[src/rtl/river_pkg.sv]
// Shared types and default dimensions for the river carry engine.
// RIVER_SUBPIXEL_EN (see river_carry_engine) changes how row_speed is interpreted.
package river_pkg;

    localparam int DEF_NUM_ROWS = 4;
    localparam int DEF_NUM_LOGS = 3;
    localparam int DEF_COORD_W  = 10;
    localparam int DEF_SPEED_W  = 4;
    localparam int DEF_SCREEN_W = 320;
    localparam int DEF_FROG_W   = 32;

    typedef enum logic [2:0] {
        IDLE,
        FIND_ROW,
        SCAN,
        APPLY,
        DONE
    } state_t;

    typedef enum logic {
        DIR_RIGHT = 1'b0,
        DIR_LEFT  = 1'b1
    } dir_t;

endpackage

[src/rtl/river_log_hit.sv]
// Combinational overlap test: is the frog centre inside one log's span?
// Arithmetic is one bit wider than a coordinate so the log end never wraps.
module river_log_hit
    import river_pkg::*;
#(
    parameter int COORD_W = DEF_COORD_W
) (
    input  logic [COORD_W:0]   frog_cx,
    input  logic [COORD_W-1:0] log_x,
    input  logic [COORD_W-1:0] log_len,
    input  logic               valid,
    output logic               hit
);

    logic [COORD_W:0] log_start;
    logic [COORD_W:0] log_end;

    assign log_start = {1'b0, log_x};
    assign log_end   = {1'b0, log_x} + {1'b0, log_len};
    assign hit       = valid && (log_start <= frog_cx) && (frog_cx < log_end);

endmodule

[src/rtl/river_carry_engine.sv]
// Per-frame frog/log resolver: finds the frog's river row, scans its logs one
// per cycle, then applies the row carry. Optional macro: RIVER_SUBPIXEL_EN.
module river_carry_engine
    import river_pkg::*;
#(
    parameter int NUM_ROWS = DEF_NUM_ROWS,
    parameter int NUM_LOGS = DEF_NUM_LOGS,
    parameter int COORD_W  = DEF_COORD_W,
    parameter int SPEED_W  = DEF_SPEED_W,
    parameter int SCREEN_W = DEF_SCREEN_W,
    parameter int FROG_W   = DEF_FROG_W
) (
    input  logic                                         clk,
    input  logic                                         reset,
    input  logic                                         frame_tick,
    input  logic [COORD_W-1:0]                           frog_x,
    input  logic [COORD_W-1:0]                           frog_y,
    input  logic [NUM_ROWS-1:0][COORD_W-1:0]             row_y,
    input  logic [NUM_ROWS-1:0][SPEED_W-1:0]             row_speed,
    input  logic [NUM_ROWS-1:0]                          row_dir,
    input  logic [NUM_ROWS-1:0][NUM_LOGS-1:0][COORD_W-1:0] log_x,
    input  logic [NUM_ROWS-1:0][NUM_LOGS-1:0][COORD_W-1:0] log_len,
    input  logic [NUM_ROWS-1:0][NUM_LOGS-1:0]            log_valid,
    output logic                                         busy,
    output logic                                         done,
    output logic [COORD_W-1:0]                           frog_x_new,
    output logic                                         frog_on_log,
    output logic                                         frog_in_water,
    output logic                                         frog_swept_off,
    output logic                                         overrun
);

    localparam int ROW_IW = (NUM_ROWS > 1) ? $clog2(NUM_ROWS) : 1;
    localparam int LOG_IW = (NUM_LOGS > 1) ? $clog2(NUM_LOGS) : 1;
    localparam int CW2    = COORD_W + 2;

    state_t              state, state_nxt;
    logic                start_q;
    logic [COORD_W-1:0]  fx_q, fy_q;
    logic [ROW_IW-1:0]   row_q;
    logic                row_hit_q;
    logic [LOG_IW-1:0]   log_k_q;
    logic                found_q;
    logic                accept;

    assign accept = frame_tick && !busy;

    // State register
    always_ff @(posedge clk or negedge reset) begin
        if (!reset) begin
            state <= IDLE;
        end else begin
            // NOTE: sequential state uses non-blocking assignment so every flop samples pre-edge values.
            state <= state_nxt;
        end
    end

    // Next-state logic; the tick is captured into start_q first, which gives
    // the fixed NUM_LOGS+3 latency from the sampling edge to done.
    always_comb begin
        // NOTE: a default before the case keeps every path assigned, so no latch is inferred.
        state_nxt = state;
        unique case (state)
            IDLE:     if (start_q) state_nxt = FIND_ROW;
            FIND_ROW: state_nxt = SCAN;
            SCAN:     if (log_k_q == LOG_IW'(NUM_LOGS - 1)) state_nxt = APPLY;
            APPLY:    state_nxt = DONE;
            DONE:     state_nxt = IDLE;
            default:  state_nxt = IDLE;
        endcase
    end

    // Output decode
    always_comb begin
        busy = start_q || (state != IDLE);
        done = (state == DONE);
    end

    // Lowest matching row wins: the loop walks downward so smaller r overrides.
    logic              row_match;
    logic [ROW_IW-1:0] row_sel;

    always_comb begin
        row_match = 1'b0;
        row_sel   = '0;
        for (int r = NUM_ROWS - 1; r >= 0; r--) begin
            if (row_y[r] == fy_q) begin
                row_match = 1'b1;
                row_sel   = ROW_IW'(r);
            end
        end
    end

    logic [COORD_W:0] frog_cx;
    logic             log_hit;

    assign frog_cx = {1'b0, fx_q} + (COORD_W + 1)'(FROG_W / 2);

    river_log_hit #(.COORD_W(COORD_W)) u_log_hit (
        .frog_cx (frog_cx),
        .log_x   (log_x[row_q][log_k_q]),
        .log_len (log_len[row_q][log_k_q]),
        .valid   (log_valid[row_q][log_k_q] && row_hit_q),
        .hit     (log_hit)
    );

    // Carry computation used in APPLY
    logic [SPEED_W-1:0] speed;
    dir_t               dir;
    logic [CW2-1:0]     step;
    logic [CW2-1:0]     fx_ext;
    logic [CW2-1:0]     right_sum;
    logic [COORD_W-1:0] x_nxt;
    logic               on_nxt, water_nxt, swept_nxt;

    assign speed  = row_speed[row_q];
    assign dir    = dir_t'(row_dir[row_q]);
    assign fx_ext = CW2'(fx_q);

`ifdef RIVER_SUBPIXEL_EN
    logic [3:0] acc_q;
    logic [4:0] frac_sum;

    assign frac_sum = {1'b0, acc_q} + {1'b0, speed[3:0]};
    assign step     = CW2'(speed >> 4) + CW2'(frac_sum[4]);

    always_ff @(posedge clk or negedge reset) begin
        if (!reset) begin
            acc_q <= '0;
        end else if (state == APPLY) begin
            acc_q <= (row_hit_q && found_q) ? frac_sum[3:0] : 4'd0;
        end
    end
`else
    assign step = CW2'(speed);
`endif

    assign right_sum = fx_ext + step;

    always_comb begin
        x_nxt     = fx_q;
        on_nxt    = 1'b0;
        water_nxt = 1'b0;
        swept_nxt = 1'b0;
        if (row_hit_q) begin
            if (!found_q) begin
                water_nxt = 1'b1;
            end else begin
                on_nxt = 1'b1;
                if (dir == DIR_RIGHT) begin
                    if (right_sum + CW2'(FROG_W) > CW2'(SCREEN_W)) begin
                        swept_nxt = 1'b1;
                        x_nxt     = COORD_W'(SCREEN_W - FROG_W);
                    end else begin
                        x_nxt = right_sum[COORD_W-1:0];
                    end
                end else begin
                    if (fx_ext < step) begin
                        swept_nxt = 1'b1;
                        x_nxt     = '0;
                    end else begin
                        x_nxt = COORD_W'(fx_ext - step);
                    end
                end
            end
        end
    end

    // Datapath registers
    always_ff @(posedge clk or negedge reset) begin
        if (!reset) begin
            start_q        <= 1'b0;
            fx_q           <= '0;
            fy_q           <= '0;
            row_q          <= '0;
            row_hit_q      <= 1'b0;
            log_k_q        <= '0;
            found_q        <= 1'b0;
            frog_x_new     <= '0;
            frog_on_log    <= 1'b0;
            frog_in_water  <= 1'b0;
            frog_swept_off <= 1'b0;
            overrun        <= 1'b0;
        end else begin
            start_q <= accept;
            if (accept) begin
                fx_q <= frog_x;
                fy_q <= frog_y;
            end
            if (frame_tick && busy) begin
                overrun <= 1'b1;
            end
            unique case (state)
                FIND_ROW: begin
                    row_q     <= row_sel;
                    row_hit_q <= row_match;
                    log_k_q   <= '0;
                    found_q   <= 1'b0;
                end
                SCAN: begin
                    if (log_hit) found_q <= 1'b1;
                    log_k_q <= log_k_q + 1'b1;
                end
                APPLY: begin
                    frog_x_new     <= x_nxt;
                    frog_on_log    <= on_nxt;
                    frog_in_water  <= water_nxt;
                    frog_swept_off <= swept_nxt;
                end
                default: ;
            endcase
        end
    end

endmodule

[config.mk]
export PLATFORM = asap7
export DESIGN_NAME = river_carry_engine
export DESIGN_NICKNAME = d
export VERILOG_FILES = /design/src/rtl/river_pkg.sv /design/src/rtl/river_log_hit.sv /design/src/rtl/river_carry_engine.sv
export SDC_FILE = /design/constraint.sdc
export NUM_CORES = 1
export LEC_CHECK = 0
export BUFFER_PORTS_ARGS = -buffer_cell BUFx2_ASAP7_75t_R
export CORE_MARGIN = 3
export CORE_UTILIZATION = 47
export CORNER = BC
export CTS_CLUSTER_SIZE = 16
export DETAILED_ROUTE_END_ITERATION = 16
export PLACE_DENSITY = 0.77
export SKIP_CTS_REPAIR_TIMING = 1
export SYNTH_ARGS = -nofsm -noshare
export SYNTH_HDL_FRONTEND = slang
export SYNTH_HIERARCHICAL = 1
export SYNTH_MINIMUM_KEEP_SIZE = 0
export SYNTH_SLANG_ARGS = --single-unit
[constraint.sdc]
# times in ps, capacitances in fF
create_clock -name clk -period 480 [get_ports clk]
set_clock_uncertainty 20 [all_clocks]
set_input_delay 24 -clock clk [delete_from_list [all_inputs] [get_ports clk]]
set_output_delay 24 -clock clk [all_outputs]
set_load 3 [all_outputs]
Word level (Yosys, flattened, before mapping)
Index checks and enable logic that the tools add are counted.

Reduce and logical (&&, ||, !) cells: 12. Mux-type cells: 44. $lt $le $gt $ge: 6. Equal/unequal tests: 12. $add $sub $neg: 6.

Operator list (count): binary-select mux 30 bit (select 2 bit) (2); 2-to-1 mux 10 bit (7); 2-to-1 mux 30 bit (2); binary-select mux 10 bit (select 2 bit) (2); equality test 10 bit (4); 2-to-1 mux 1 bit (16); adder 11 x 6 -> 12 bit, second input constant (1); > comparator 12 x 9 -> 1 bit, second input constant (1); case mux 3 bit (4 select lines) (1); adder 10 x 10 -> 11 bit (1); adder 10 x 4 -> 11 bit (1); adder 10 x 5 -> 11 bit, second input constant (1); less-or-equal comparator 10 x 11 -> 1 bit (1); < comparator 11 bit (1); < comparator 10 x 4 -> 1 bit (1); subtractor 10 x 4 -> 10 bit (1); 2-to-1 mux 3 bit (3); binary-select mux 4 bit (select 2 bit) (1); 2-to-1 mux 2 bit (4); binary-select mux 3 bit (select 2 bit) (1); equality test 3 x 2 -> 1 bit, second input constant (2); < comparator 2 x 3 -> 1 bit, second input constant (2); != test 2 bit, second input constant (3); logical AND 1 bit (5); 14 further kinds (16).

Logic and storage cells: 93. Bits of input ports: 335. Register bits after elaboration: 44. Output and inout bits: 16.

Longest topological paths before layout
Gate-level depths: netlist of the first run.

Depth in word-level cells: 9. Mapped depth: 24. Depth with buffers taken out: 20.

Hierarchy
The synthesis of the first run kept the hierarchy.

Modules (own cells, without submodules): river_carry_engine (area an instance 95.878 µm², times used 1, cells an instance 881); river_log_hit (area an instance 14.172 µm², times used 1, cells an instance 122).

Least setup slack after synthesis of the first run
No wires, ideal clock.

Path type: flip-flop to flip-flop. From: reg row_q[1]. To: reg found_q. Buffers on the path: 5. Arrival time: 488.8 ps. Clock period less this slack: 514.2 ps. Cell stages (with the launch flop): 25. Path slack: -34.2 ps. Data required time: 454.6 ps. Cells stage by stage: DFFASRHQNx1 BUFx12f BUFx12f INVx1 BUFx2 BUFx2 BUFx2 AO21x1 OA211x2 AO21x1 AO21x1 NAND2x1 FAx1 AO21x1 AO221x2 AND2x4 AO21x1 MAJx2 XNOR2x1 OR5x1 OA211x2 INVx1 OR3x1 AO21x1 NAND2x1.

Longest elaborated chain between the ends: 9. Elaborated cells on any way between the ends: 20. Those cells by class: 1 x add/sub; 2 x order compare; 1 x eq/ne; 12 x mux; 4 x reduce/logical.

RTL lines: start: declaration (RTL line river_carry_engine.sv:40) `logic [ROW_IW-1:0] row_q;`; start signal: assignment (RTL line river_carry_engine.sv:195) `row_q <= row_sel;`; binary-select mux 30 bit (select 2 bit), or another cell as far along (RTL line river_carry_engine.sv:101) `.log_x (log_x[row_q][log_k_q]),`; 2-to-1 mux 30 bit (not written as such), or another cell as far along (RTL line river_carry_engine.sv:101); binary-select mux 10 bit (select 2 bit), or another cell as far along (RTL line river_carry_engine.sv:101); 2-to-1 mux 10 bit (not written as such), or another cell as far along (RTL line river_carry_engine.sv:101); adder 10 x 10 -> 11 bit, or another cell as far along (RTL line river_log_hit.sv:19) `assign log_end = {1'b0, log_x} + {1'b0, log_len};`; < comparator 11 bit or logical AND 1 bit (tied branches) (RTL line river_log_hit.sv:20) `assign hit = valid && (log_start <= frog_cx) && (frog_cx < log_end);`; logical AND 1 bit * (RTL line river_log_hit.sv:20); net log_hit (RTL line river_carry_engine.sv:95) `logic log_hit;`; != test 2 bit (no line) *; AND reduction 2 bit (no line) *; end signal: assignment (RTL line river_carry_engine.sv:178) `found_q <= 1'b0;`; end signal: assignment (RTL line river_carry_engine.sv:198) `found_q <= 1'b0;`; end signal: assignment (RTL line river_carry_engine.sv:201) `if (log_hit) found_q <= 1'b1;`; end: declaration (RTL line river_carry_engine.sv:43) `logic found_q;`.

The timed path passes the listed nets; every way through them passes the cells marked *. The select of a mux whose other input is x is not followed. A chain may end at the register's enable or synchronous reset.

Worst setup path after layout of the first run
Same ends and word-level chain as after synthesis.

==> results of run 1 <==
## cell type report
cell class	instances	area, sq um
Timing Repair inverter	1	0.0875
Tie cell	44	1.92
Multi-Input combinational cell	807	83.9
Clock buffer	6	0.685
Inverter	69	3.12
Fill cell	1362	80.4
Clock inverter	2	0.175
Tap cell	110	3.21
Timing Repair Buffer	469	35.9
Sequential cell	44	16.7
## cell usage in the layout, fill, tap and decap left out, types with 2 or more instances in the layout
cell type	netlist	layout
AND2x2	147	147
AND3x1	17	17
AND4x1	2	2
AO21x1	218	214
AO21x2	0	4
AO221x1	7	7
AO221x2	2	2
AO22x1	5	5
AO31x2	7	7
AO32x1	2	2
AOI21x1	7	7
AOI22x1	5	5
BUFx2	78	415
BUFx3	1	40
BUFx4	0	5
BUFx6f	1	11
DFFASRHQNx1	44	44
FAx1	5	5
INVx1	68	66
INVx2	1	2
MAJx2	11	11
NAND2x1	19	19
NAND3x1	2	2
NOR2x1	32	32
OA211x2	64	64
OA21x2	42	42
OA22x2	2	2
OA31x2	2	2
OAI21x1	14	14
OAI22x1	8	8
OR2x2	77	77
OR3x1	15	15
OR4x1	14	14
OR5x1	2	2
TIEHIx1	1	44
XNOR2x1	3	3
XNOR2x2	52	52
XOR2x2	13	13
## cells by family (layout without fill, tap and decap cells)
logic type / after synthesis / count (layout) / share of synthesized area, %
other: 1 / 44 / 0.0397
buffers and inverters: 151 / 547 / 8.61
flip-flops: 44 / 44 / 15.2
adder cells (fa/ha/maj): 16 / 16 / 2.24
AND/OR/NAND/NOR: 332 / 332 / 27.0
XOR/XNOR: 68 / 68 / 9.95
AO/OA/AOI/OAI: 391 / 391 / 37.0
## registers in the layout, summed over array words and instances, names as in the netlist
register,count
fx_q,10
fy_q,10
row_q,2
row_hit_q,1
log_k_q,2
frog_in_water,1
frog_x_new,10
frog_swept_off,1
start_q,1
overrun,1
frog_on_log,1
found_q,1
state,3
## cells in the mapped netlist (2+ instances only)
master	count
AND3x1	17
OAI22x1	8
FAx1	5
XNOR2x1	3
AO31x2	7
AO22x1	5
OR4x1	14
AO221x1	7
AO21x1	218
INVx1	68
XOR2x2	13
AOI21x1	7
AO32x1	2
AOI22x1	5
DFFASRHQNx1	44
NAND2x1	19
OA31x2	2
AND4x1	2
OR3x1	15
XNOR2x2	52
OR5x1	2
MAJx2	11
OR2x2	77
OA211x2	64
OA22x2	2
NOR2x1	32
BUFx2	78
BUFx12f	2
AO221x2	2
AND2x2	147
NAND3x1	2
OAI21x1	14
OA21x2	42
## where the power goes
part | total, W | switching, W | internal (W)
Combinational | 0.00179 | 0.000750 | 0.00104
Clock | 0.0000863 | 0.0000490 | 0.0000373
Sequential | 0.000333 | 0.000109 | 0.000223
Total | 0.00220 | 0.000909 | 0.00130
## metrics by stage
stage	setup slack [ps]	utilization, %	power, W	hold WS (ps)
5_1_grt	0.975	64.4	0.00229	3.76
6_report	8.57	64.4	0.00220	1.79
3_5_place_dp	14.4	61.7	0.00207	18.9
4_1_cts	10.8	62.1	0.00215	-30.2
3_3_place_gp	21.6	61.7	0.00205	18.4
2_1_floorplan	0.536	-	0.00181	-12.9
## routing by layer
metal  part of all wire (%)  vias to the layer above
M7                        0                        -
M6                        0                        2
M5                       15                        4
M4                       18                      250
M3                       39                      742
M2                       28                     5522
M1                        -                     4281
## path summary, 6_finish.rpt
path / startpoint / slack [ps] / depth (start not counted) / end
hold / removal: reset / 2 / 3 / frog_x_new[0]$_DFFE_PN0P_
min in group clk: frog_y[9] / 3 / 6 / fy_q[9]$_DFFE_PN0P_
setup reg to reg: row_q[1]$_DFFE_PN0P_ / 9 / 19 / found_q$_DFFE_PN0P_
setup / recovery: row_q[1]$_DFFE_PN0P_ / 9 / 19 / found_q$_DFFE_PN0P_
max in group asynchronous: reset / 382 / 4 / fx_q[1]$_DFFE_PN0P_
hold reg to reg: frog_swept_off$_DFFE_PN0P_ / 19 / 1 / frog_swept_off$_DFFE_PN0P_
## worst max-delay path: cells and delay by family, from the launching register on
family	cells	cell delay (ps)
AOI/OAI and AO/OA	11	222
DFF	1	48
and+or+nand+nor	4	67
xor gates and xnor gates	1	29
buffers and inverters	3	53
==> results.sh, run 1 <==
export IMPL_grt_pass1_vias=10127
export IMPL_ys_ff_latch=44
export IMPL_initial_core_util_pct=48.7
export IMPL_slew_headroom_pct=55.3
export IMPL_yosys_most_used_dff="DFFASRHQNx1"
export IMPL_synth_avg_cell_area_sq_um=0.110
export IMPL_m2_length_microns=1130
export IMPL_fin_area_sq_um=146
export IMPL_overflow=0
export IMPL_irDropWorstVdd_mv=5.74
export IMPL_rsz0062_at_grt="no"
export IMPL_vias=10801
export IMPL_place_congestion=0.589
export IMPL_crit_type="reg -> reg"
export IMPL_placed_cell_area_sq_um=140
export IMPL_first_pass_iters=4
export IMPL_worst_path_most_repeated_cell="AO21x1"
export IMPL_outcome="complete, no violations"
export IMPL_track_usage_pct=10.1
export IMPL_cp_arrival_ps=483
export IMPL_cts_buffers=5
export IMPL_critPathMaxFanout=30
export IMPL_min_period_over_period_pct=98.2
export IMPL_cp_slowest_cell="DFFASRHQNx1"
export IMPL_grt_max_degree=45
export IMPL_routedWlPerCell_microns=2.60
export IMPL_drc=0
export IMPL_post_drt_via_cell_ratio=6.96
export IMPL_drv_cap=0
export IMPL_cts_sinks=44
export IMPL_grt_use_m3_pct=16.4
export IMPL_ctsHtreeMaxLevel=2
export IMPL_io_pins=351
export IMPL_die_area_sq_um=454
export IMPL_core_area_sq_um=226
export IMPL_synth_top_cell_area_share_pct=17.3
export IMPL_gr_max_usage_layer="M2"
export IMPL_clk_pin_slew_worst_paths_ps=21
export IMPL_fin_cells=1552
export IMPL_tritoncts="built"
export IMPL_power_leakage_nw=98.4
export IMPL_critPathRequiredTime_ps=492
export IMPL_p_per_area_mw_per_mm2=15100
export IMPL_yosysWarnings=33
export IMPL_ys_seq_area_share_pct=15.2
export IMPL_setup_viol=0
export IMPL_syn_area_sq_um=110
export IMPL_worst_slew_pin_slew_ps=143
export IMPL_clk_latency_ps=44
export IMPL_synthCells=1003
export IMPL_dp_cells=1476
export IMPL_route_m4_wl_microns=733
export IMPL_period_needed_ps=471
export IMPL_setup_tns_ps=0
export IMPL_final_max_slew_viol_count=0
export IMPL_yosys_top_cells_area="AO21x1 (17%), DFFASRHQNx1 (15%), AND2x2 (12%)"
export IMPL_ant_nets=0
export IMPL_synth_distinct_cells=48
export IMPL_nNetsFinal=1781
export IMPL_drt_total_wl_microns=4040
export IMPL_die_w_microns=21.3
export IMPL_gr_usage_m4_pct=8.74
export IMPL_worst_setup_path_start_kind="register"
export IMPL_hold_path_class="in -> async"
export IMPL_drt_iter0_markers=362
export IMPL_cp_cell_sequence="BUFx10 -> BUFx6f -> AND2x2 -> AO21x1 -> OR2x2 -> OA211x2 -> AO21x1 -> AO32x1 -> AO221x2 -> AO31x2 -> AO21x1 -> XOR2x2 -> OA31x2 -> OA211x2 -> OA211x2 -> INVx1 -> OR3x1 -> AO21x1 -> NAND2x1"
export IMPL_drive_above_1_share_pct=63.2
export IMPL_syn2layout_area_growth_pct=32.4
export IMPL_synth_top_area_cell="AO21x1"
export IMPL_max_freq_mhz=2120
export IMPL_root_buffer="BUFx4"
export IMPL_grt_pass1_wl_microns=5760
export IMPL_max_stage_delay_ps=48
export IMPL_diodes=0
export IMPL_dp_hpwl_microns=3540
export IMPL_rows=55
export IMPL_die_h_microns=21.3
export IMPL_synthArstFlopShare_pct=100
export IMPL_io_buffers=350
export IMPL_cts_path_max_buffers=2
export IMPL_wl_m3_microns=1580
export IMPL_grtUsagem2_pct=17.0
export IMPL_worstSetupEndpointType="register"
export IMPL_finalHoldViolations=0
(Power assumes the default switching activity.)
==> inputs of run 2 (changes only) <==
--- a/config.mk
+++ b/config.mk
@@ -17,4 +17,2 @@
 export SYNTH_HDL_FRONTEND = slang
-export SYNTH_HIERARCHICAL = 1
-export SYNTH_MINIMUM_KEEP_SIZE = 0
 export SYNTH_SLANG_ARGS = --single-unit
--- a/constraint.sdc
+++ b/constraint.sdc
@@ -5,2 +5,2 @@
 set_output_delay 24 -clock clk [all_outputs]
-set_load 3 [all_outputs]
+set_load 0.5 [all_outputs]
==> run 2 against run 1 <==
- worst hold slack worse by 1.3 ps
- cell count is 1.3% lower
- non-clock buffer count is 35 lower
- fmax is 0.44% higher
- via count is 1.1% higher
- flip-flop and latch count stayed put
- first-iteration DRC count is 9.4% higher
- synthesized cell count is 1.5% higher
- combinational power is 10% higher
- count of clock-buffer cells in the layout stayed put
==> results.sh, run 2 <==
export IMPL_outcome="complete, no violations"
export IMPL_overflow=0
export IMPL_synthArstFlopShare_pct=100
export IMPL_cts_path_max_buffers=2
export IMPL_synth_top_cell_area_share_pct=15.0
export IMPL_die_area_sq_um=457
export IMPL_rows=56
export IMPL_drive_above_1_share_pct=53.0
export IMPL_setup_tns_ps=0
export IMPL_place_congestion=0.598
export IMPL_irDropWorstVdd_mv=6.18
export IMPL_clk_pin_slew_worst_paths_ps=21
export IMPL_nNetsFinal=1760
export IMPL_io_buffers=350
export IMPL_cp_cell_sequence="BUFx3 -> BUFx24 -> OA211x2 -> OR3x1 -> NAND2x1 -> AO22x1 -> XNOR2x2 -> OR5x1 -> OA211x2 -> XNOR2x1 -> OR5x1 -> OA221x2 -> OA31x2"
export IMPL_final_cell_mix="BUFx2 (416), INVx1 (170), NAND2x1 (146)"
export IMPL_reg_largest_list="frog_x_new (10), fx_q (10), fy_q (10)"
export IMPL_hold_path_class="in -> async"
export IMPL_grt_use_m3_pct=15.2
export IMPL_io_pins=351
export IMPL_drt_total_wl_microns=4020
export IMPL_grt_pass1_wl_microns=5590
export IMPL_tritoncts="built"
export IMPL_synthTopCellsByCount="INVx1 (170), NAND2x1 (146), OA211x2 (136)"
export IMPL_slew_headroom_pct=55.9
export IMPL_drc=0
export IMPL_synth_avg_cell_area_sq_um=0.109
export IMPL_grt_pass1_vias=10100
export IMPL_final_max_slew_viol_count=0
export IMPL_synthCells=1018
export IMPL_ys_seq_area_share_pct=15.0
export IMPL_post_drt_via_cell_ratio=7.13
export IMPL_grt_max_degree=101
export IMPL_cp_slowest_cell="DFFASRHQNx1"
export IMPL_yosysWarnings=1
export IMPL_layout_commonest_cell="BUFx2"
export IMPL_synth_top_area_cell="DFFASRHQNx1"
export IMPL_crit_type="reg -> reg"
export IMPL_synth_most_common_cell="INVx1"
export IMPL_gr_usage_m4_pct=8.43
export IMPL_first_pass_iters=4
export IMPL_syn2layout_area_growth_pct=27.9
export IMPL_power_leakage_nw=87.8
export IMPL_critPathMaxFanout=100
export IMPL_cts_sinks=44
export IMPL_max_stage_delay_ps=56
export IMPL_period_needed_ps=469
export IMPL_cp_arrival_ps=491
export IMPL_fin_cells=1532
export IMPL_track_usage_pct=9.91
export IMPL_cts_buffers=5
export IMPL_finalHoldViolations=0
export IMPL_ctsHtreeMaxLevel=2
export IMPL_rsz0062_at_grt="no"
export IMPL_ys_ff_latch=44
export IMPL_setup_viol=0
export IMPL_die_w_microns=21.4
export IMPL_drt_iter0_markers=396
export IMPL_routedWlPerCell_microns=2.63
export IMPL_worst_setup_path_start_kind="register"
export IMPL_worstSetupEndpointType="register"
export IMPL_yosys_most_used_dff="DFFASRHQNx1"
export IMPL_die_h_microns=21.4
export IMPL_diodes=0
export IMPL_synth_distinct_cells=47
export IMPL_grtUsagem2_pct=15.9
export IMPL_initial_core_util_pct=48.0
export IMPL_critPathRequiredTime_ps=502
export IMPL_syn_area_sq_um=111
export IMPL_root_buffer="BUFx4"
export IMPL_min_period_over_period_pct=97.8
export IMPL_ant_nets=0
export IMPL_p_per_area_mw_per_mm2=16900
export IMPL_worst_slew_pin_slew_ps=141
export IMPL_vias=10925
export IMPL_power_w=0.00241
export IMPL_max_freq_mhz=2130
export IMPL_gr_max_usage_layer="M2"
export IMPL_dp_cells=1455
export IMPL_dp_hpwl_microns=3460
export IMPL_yosys_top_cells_area="DFFASRHQNx1 (15%), OA211x2 (14%), NAND2x1 (11%)"
export IMPL_core_area_sq_um=232
export IMPL_clk_latency_ps=45
export IMPL_drv_cap=0
[run 2: worst paths after layout]
check | from | endpoint | slack, ps | depth (start not counted)
setup / recovery | row_q[0]$_DFFE_PN0P_ | found_q$_DFFE_PN0P_ | 11 | 13
hold / removal | reset | frog_x_new[5]$_DFFE_PN0P_ | 0.5 | 3
setup reg to reg | row_q[0]$_DFFE_PN0P_ | found_q$_DFFE_PN0P_ | 11 | 13
hold reg to reg | frog_x_new[5]$_DFFE_PN0P_ | frog_x_new[5]$_DFFE_PN0P_ | 19 | 1
max in group asynchronous | reset | frog_x_new[2]$_DFFE_PN0P_ | 383 | 4
min in group clk | frog_y[1] | fy_q[1]$_DFFE_PN0P_ | 6 | 5
[run 2: where the power goes]
| part | total (W) | switching, W | internal [W] |
|---|---|---|---|
| Sequential | 0.000346 | 0.000128 | 0.000217 |
| Combinational | 0.00197 | 0.000877 | 0.00110 |
| Clock | 0.0000869 | 0.0000496 | 0.0000373 |
[run 2: area by class of cell]
class	instances	area, sq um
Sequential cell	44	16.7
Fill cell	1321	89.6
Clock inverter	2	0.175
Multi-Input combinational cell	718	79.5
Tie cell	44	1.92
Inverter	172	7.55
Timing Repair Buffer	434	32.5
Tap cell	112	3.27
Clock buffer	6	0.685
[run 2: per-stage QoR]
step | instance area [sq um] | setup slack [ps] | utilization, % | hold slack, ps
detailed placement | 136 | 30.3 | 58.8 | 19.1
global route | 142 | 7.47 | 61.3 | 5.73
CTS | 137 | 27.5 | 59.2 | -30.2
finish | 142 | 10.6 | 61.3 | 0.499
global placement | 136 | 35.0 | 58.8 | 18.9
floorplan | 114 | 1.32 | - | -12.9
[run 2: layer usage]
| metal | wire, microns | vias to the layer above |
|---|---|---|
| M1 | - | 4246 |
| M2 | 1060 | 5518 |
| M3 | 1510 | 872 |
| M4 | 744 | 289 |
| M5 | 707 | 0 |
| M6 | 0 | 0 |
| M7 | 0 | - |
[run 2: logic make-up after synthesis]
logic type / share of synthesized area [%]
compound gates: 35.4
simple gates: 25.0
buf+inv: 13.5
xor+xnor: 8.56
flops: 15.0
fa+ha+maj: 2.40
other cells: 0.0393
[run 2: worst max-delay path, delay by kind of cell (launching register included)]
kind | cells | cell delay, ps
buffers and inverters | 2 | 59
XOR/XNOR | 2 | 54
AO/OA/AOI/OAI | 5 | 136
flip-flops | 1 | 56
AND/OR/NAND/NOR | 4 | 104
==> inputs of run 3 (changes only) <==
- CORE_UTILIZATION: 47 -> 56
- PLACE_DENSITY: 0.77 -> 0.86
- clock period: 480 -> 540 ps (I/O delays scaled with it)
==> run 3 against run 2 <==
- the run now ends with hold timing unresolved
- combinational power shrank 12%
- utilization is 12 points higher
- setup slack improved by 56 ps
- worst hold slack got worse by 5.3 ps
- via count increased by 1.5%
- global-route usage up 1.4 points
- count of clock-buffer cells in the layout shrank 1
- clock power fell by 15%
- critical endpoint unchanged
==> results.sh, run 3 (synthesis results as in run 2) <==
export IMPL_outcome="finished, violations left"
export IMPL_violations="hold timing"
export IMPL_place_congestion=0.607
export IMPL_grt_max_degree=70
export IMPL_multi_input_area_sq_um=79.4
export IMPL_irDropWorstVdd_mv=5.13
export IMPL_period_needed_ps=473
export IMPL_die_w_microns=20.1
export IMPL_syn2layout_area_growth_pct=26.9
export IMPL_core_area_sq_um=193
export IMPL_root_buffer="BUFx4"
export IMPL_layout_commonest_cell="BUFx2"
export IMPL_power_leakage_nw=86.6
export IMPL_final_cell_mix="BUFx2 (414), INVx1 (170), NAND2x1 (146)"
export IMPL_max_freq_mhz=2110
export IMPL_setup_viol=0
export IMPL_reg_largest_list="frog_x_new (10), fx_q (10), fy_q (10)"
export IMPL_drv_cap=0
export IMPL_clk_latency_ps=45
export IMPL_critPathMaxFanout=16
export IMPL_cp_arrival_ps=496
export IMPL_die_h_microns=20.1
export IMPL_worst_slew_pin_slew_ps=164
export IMPL_reg2reg_from="log_k_q[1]$_DFFE_PN0P_"
export IMPL_final_util_pct=73.0
export IMPL_post_drt_via_cell_ratio=7.31
export IMPL_fin_hold_ws_ps=-4.80
export IMPL_diodes=0
export IMPL_crit_type="reg -> reg"
export IMPL_ant_nets=0
export IMPL_fin_ws_ps=66.7
export IMPL_drc=0
export IMPL_cts_buffers=5
export IMPL_r2r_slack_ps=67
export IMPL_cts_sinks=44
export IMPL_drt_iter0_markers=422
export IMPL_worstSetupEndpointType="register"
export IMPL_finalHoldViolations=8
export IMPL_grt_pass1_vias=10057
export IMPL_rows=51
export IMPL_nNetsFinal=1754
export IMPL_ctsHtreeMaxLevel=2
export IMPL_min_period_over_period_pct=87.6
export IMPL_slew_headroom_pct=48.9
export IMPL_final_max_slew_viol_count=0
export IMPL_tritoncts="built"
export IMPL_critPathRequiredTime_ps=563
export IMPL_clk_pin_slew_worst_paths_ps=22
export IMPL_setup_tns_ps=0
export IMPL_dp_cells=1444
export IMPL_io_pins=351
export IMPL_fin_cells=1516
export IMPL_seqCellArea_sq_um=16.7
export IMPL_startpoint="log_k_q[1]$_DFFE_PN0P_"
export IMPL_place_ws_ps=72.8
export IMPL_die_area_sq_um=404
export IMPL_track_usage_pct=11.3
export IMPL_worst_setup_path_start_kind="register"
export IMPL_hold_path_class="in -> async"
export IMPL_rsz0062_at_grt="no"
export IMPL_cts_path_max_buffers=2
export IMPL_drive_above_1_share_pct=52.8
export IMPL_io_buffers=350
export IMPL_fill_cells=1089
export IMPL_grt_pass1_wl_microns=5680
export IMPL_p_per_area_mw_per_mm2=15100
export IMPL_initial_core_util_pct=57.5
export IMPL_routedWlPerCell_microns=2.70
export IMPL_vias=11086
export IMPL_drt_total_wl_microns=4090
export IMPL_overflow=0
export IMPL_dp_hpwl_microns=3510
export IMPL_first_pass_iters=4
## run 3: cell types whose count changed in the layout (fill, tap and decap cells not counted), sizes merged
cell / delta
INV: +1
BUF: -7
## run 3: metal layers
metal	GRT usage (%)	wire (microns)	vias to the layer above	share of wire, %
M7	0	0	-	0
M6	0	0	0	0
M5	12.5	726	2	18
M4	8.60	770	286	19
M3	17.7	1580	1053	39
M2	18.3	1010	5510	25
M1	-	-	4235	-
## run 3: worst paths after layout
check / end / depth (start not counted)
max: found_q$_DFFE_PN0P_ / 15
min: fx_q[9]$_DFFE_PN0P_ / 2
max reg2reg: found_q$_DFFE_PN0P_ / 15
min reg2reg: frog_x_new[5]$_DFFE_PN0P_ / 1
max in group asynchronous: fy_q[6]$_DFFE_PN0P_ / 2
min in group clk: fx_q[9]$_DFFE_PN0P_ / 5
## run 3: stage by stage
step	area (sq um)	power [W]
after floorplan	113	0.00182
after global placement	136	0.00198
after detailed placement	136	0.00200
after CTS	136	0.00207
after global routing	141	0.00220
final	141	0.00213
## run 3: worst max-delay path: stages (launching register included)
cell and delay (ps):
DFFASRHQNx1 85, INVx2 37, NAND2x1 39, OA33x2 40
NAND2x1 17, NAND2x1 15, FAx1 26, INVx1 9
AO21x1 19, AOI221x1 21, OR2x2 22, AO21x1 14
XNOR2x2 28, OR5x1 33, OA221x2 21, OA31x2 17
## run 3: area by class of cell
class                   count  area share (%)
well taps                 102            2.11
inverters                 172            5.35
flip-flops and latches     44            11.8
clock inverters             3           0.186
multi-input cells         718            56.3
tie cells                  44            1.36
repair buffers            428            22.5
clock buffers               5           0.362
## run 3: power breakdown
group	total (W)	leakage, nW	internal, W	switching, W
registers	0.000316	4.98	0.000193	0.000122
clock network	0.0000737	0.576	0.0000262	0.0000475
logic	0.00174	81.0	0.000970	0.000774
total	0.00213	86.6	0.00119	0.000944
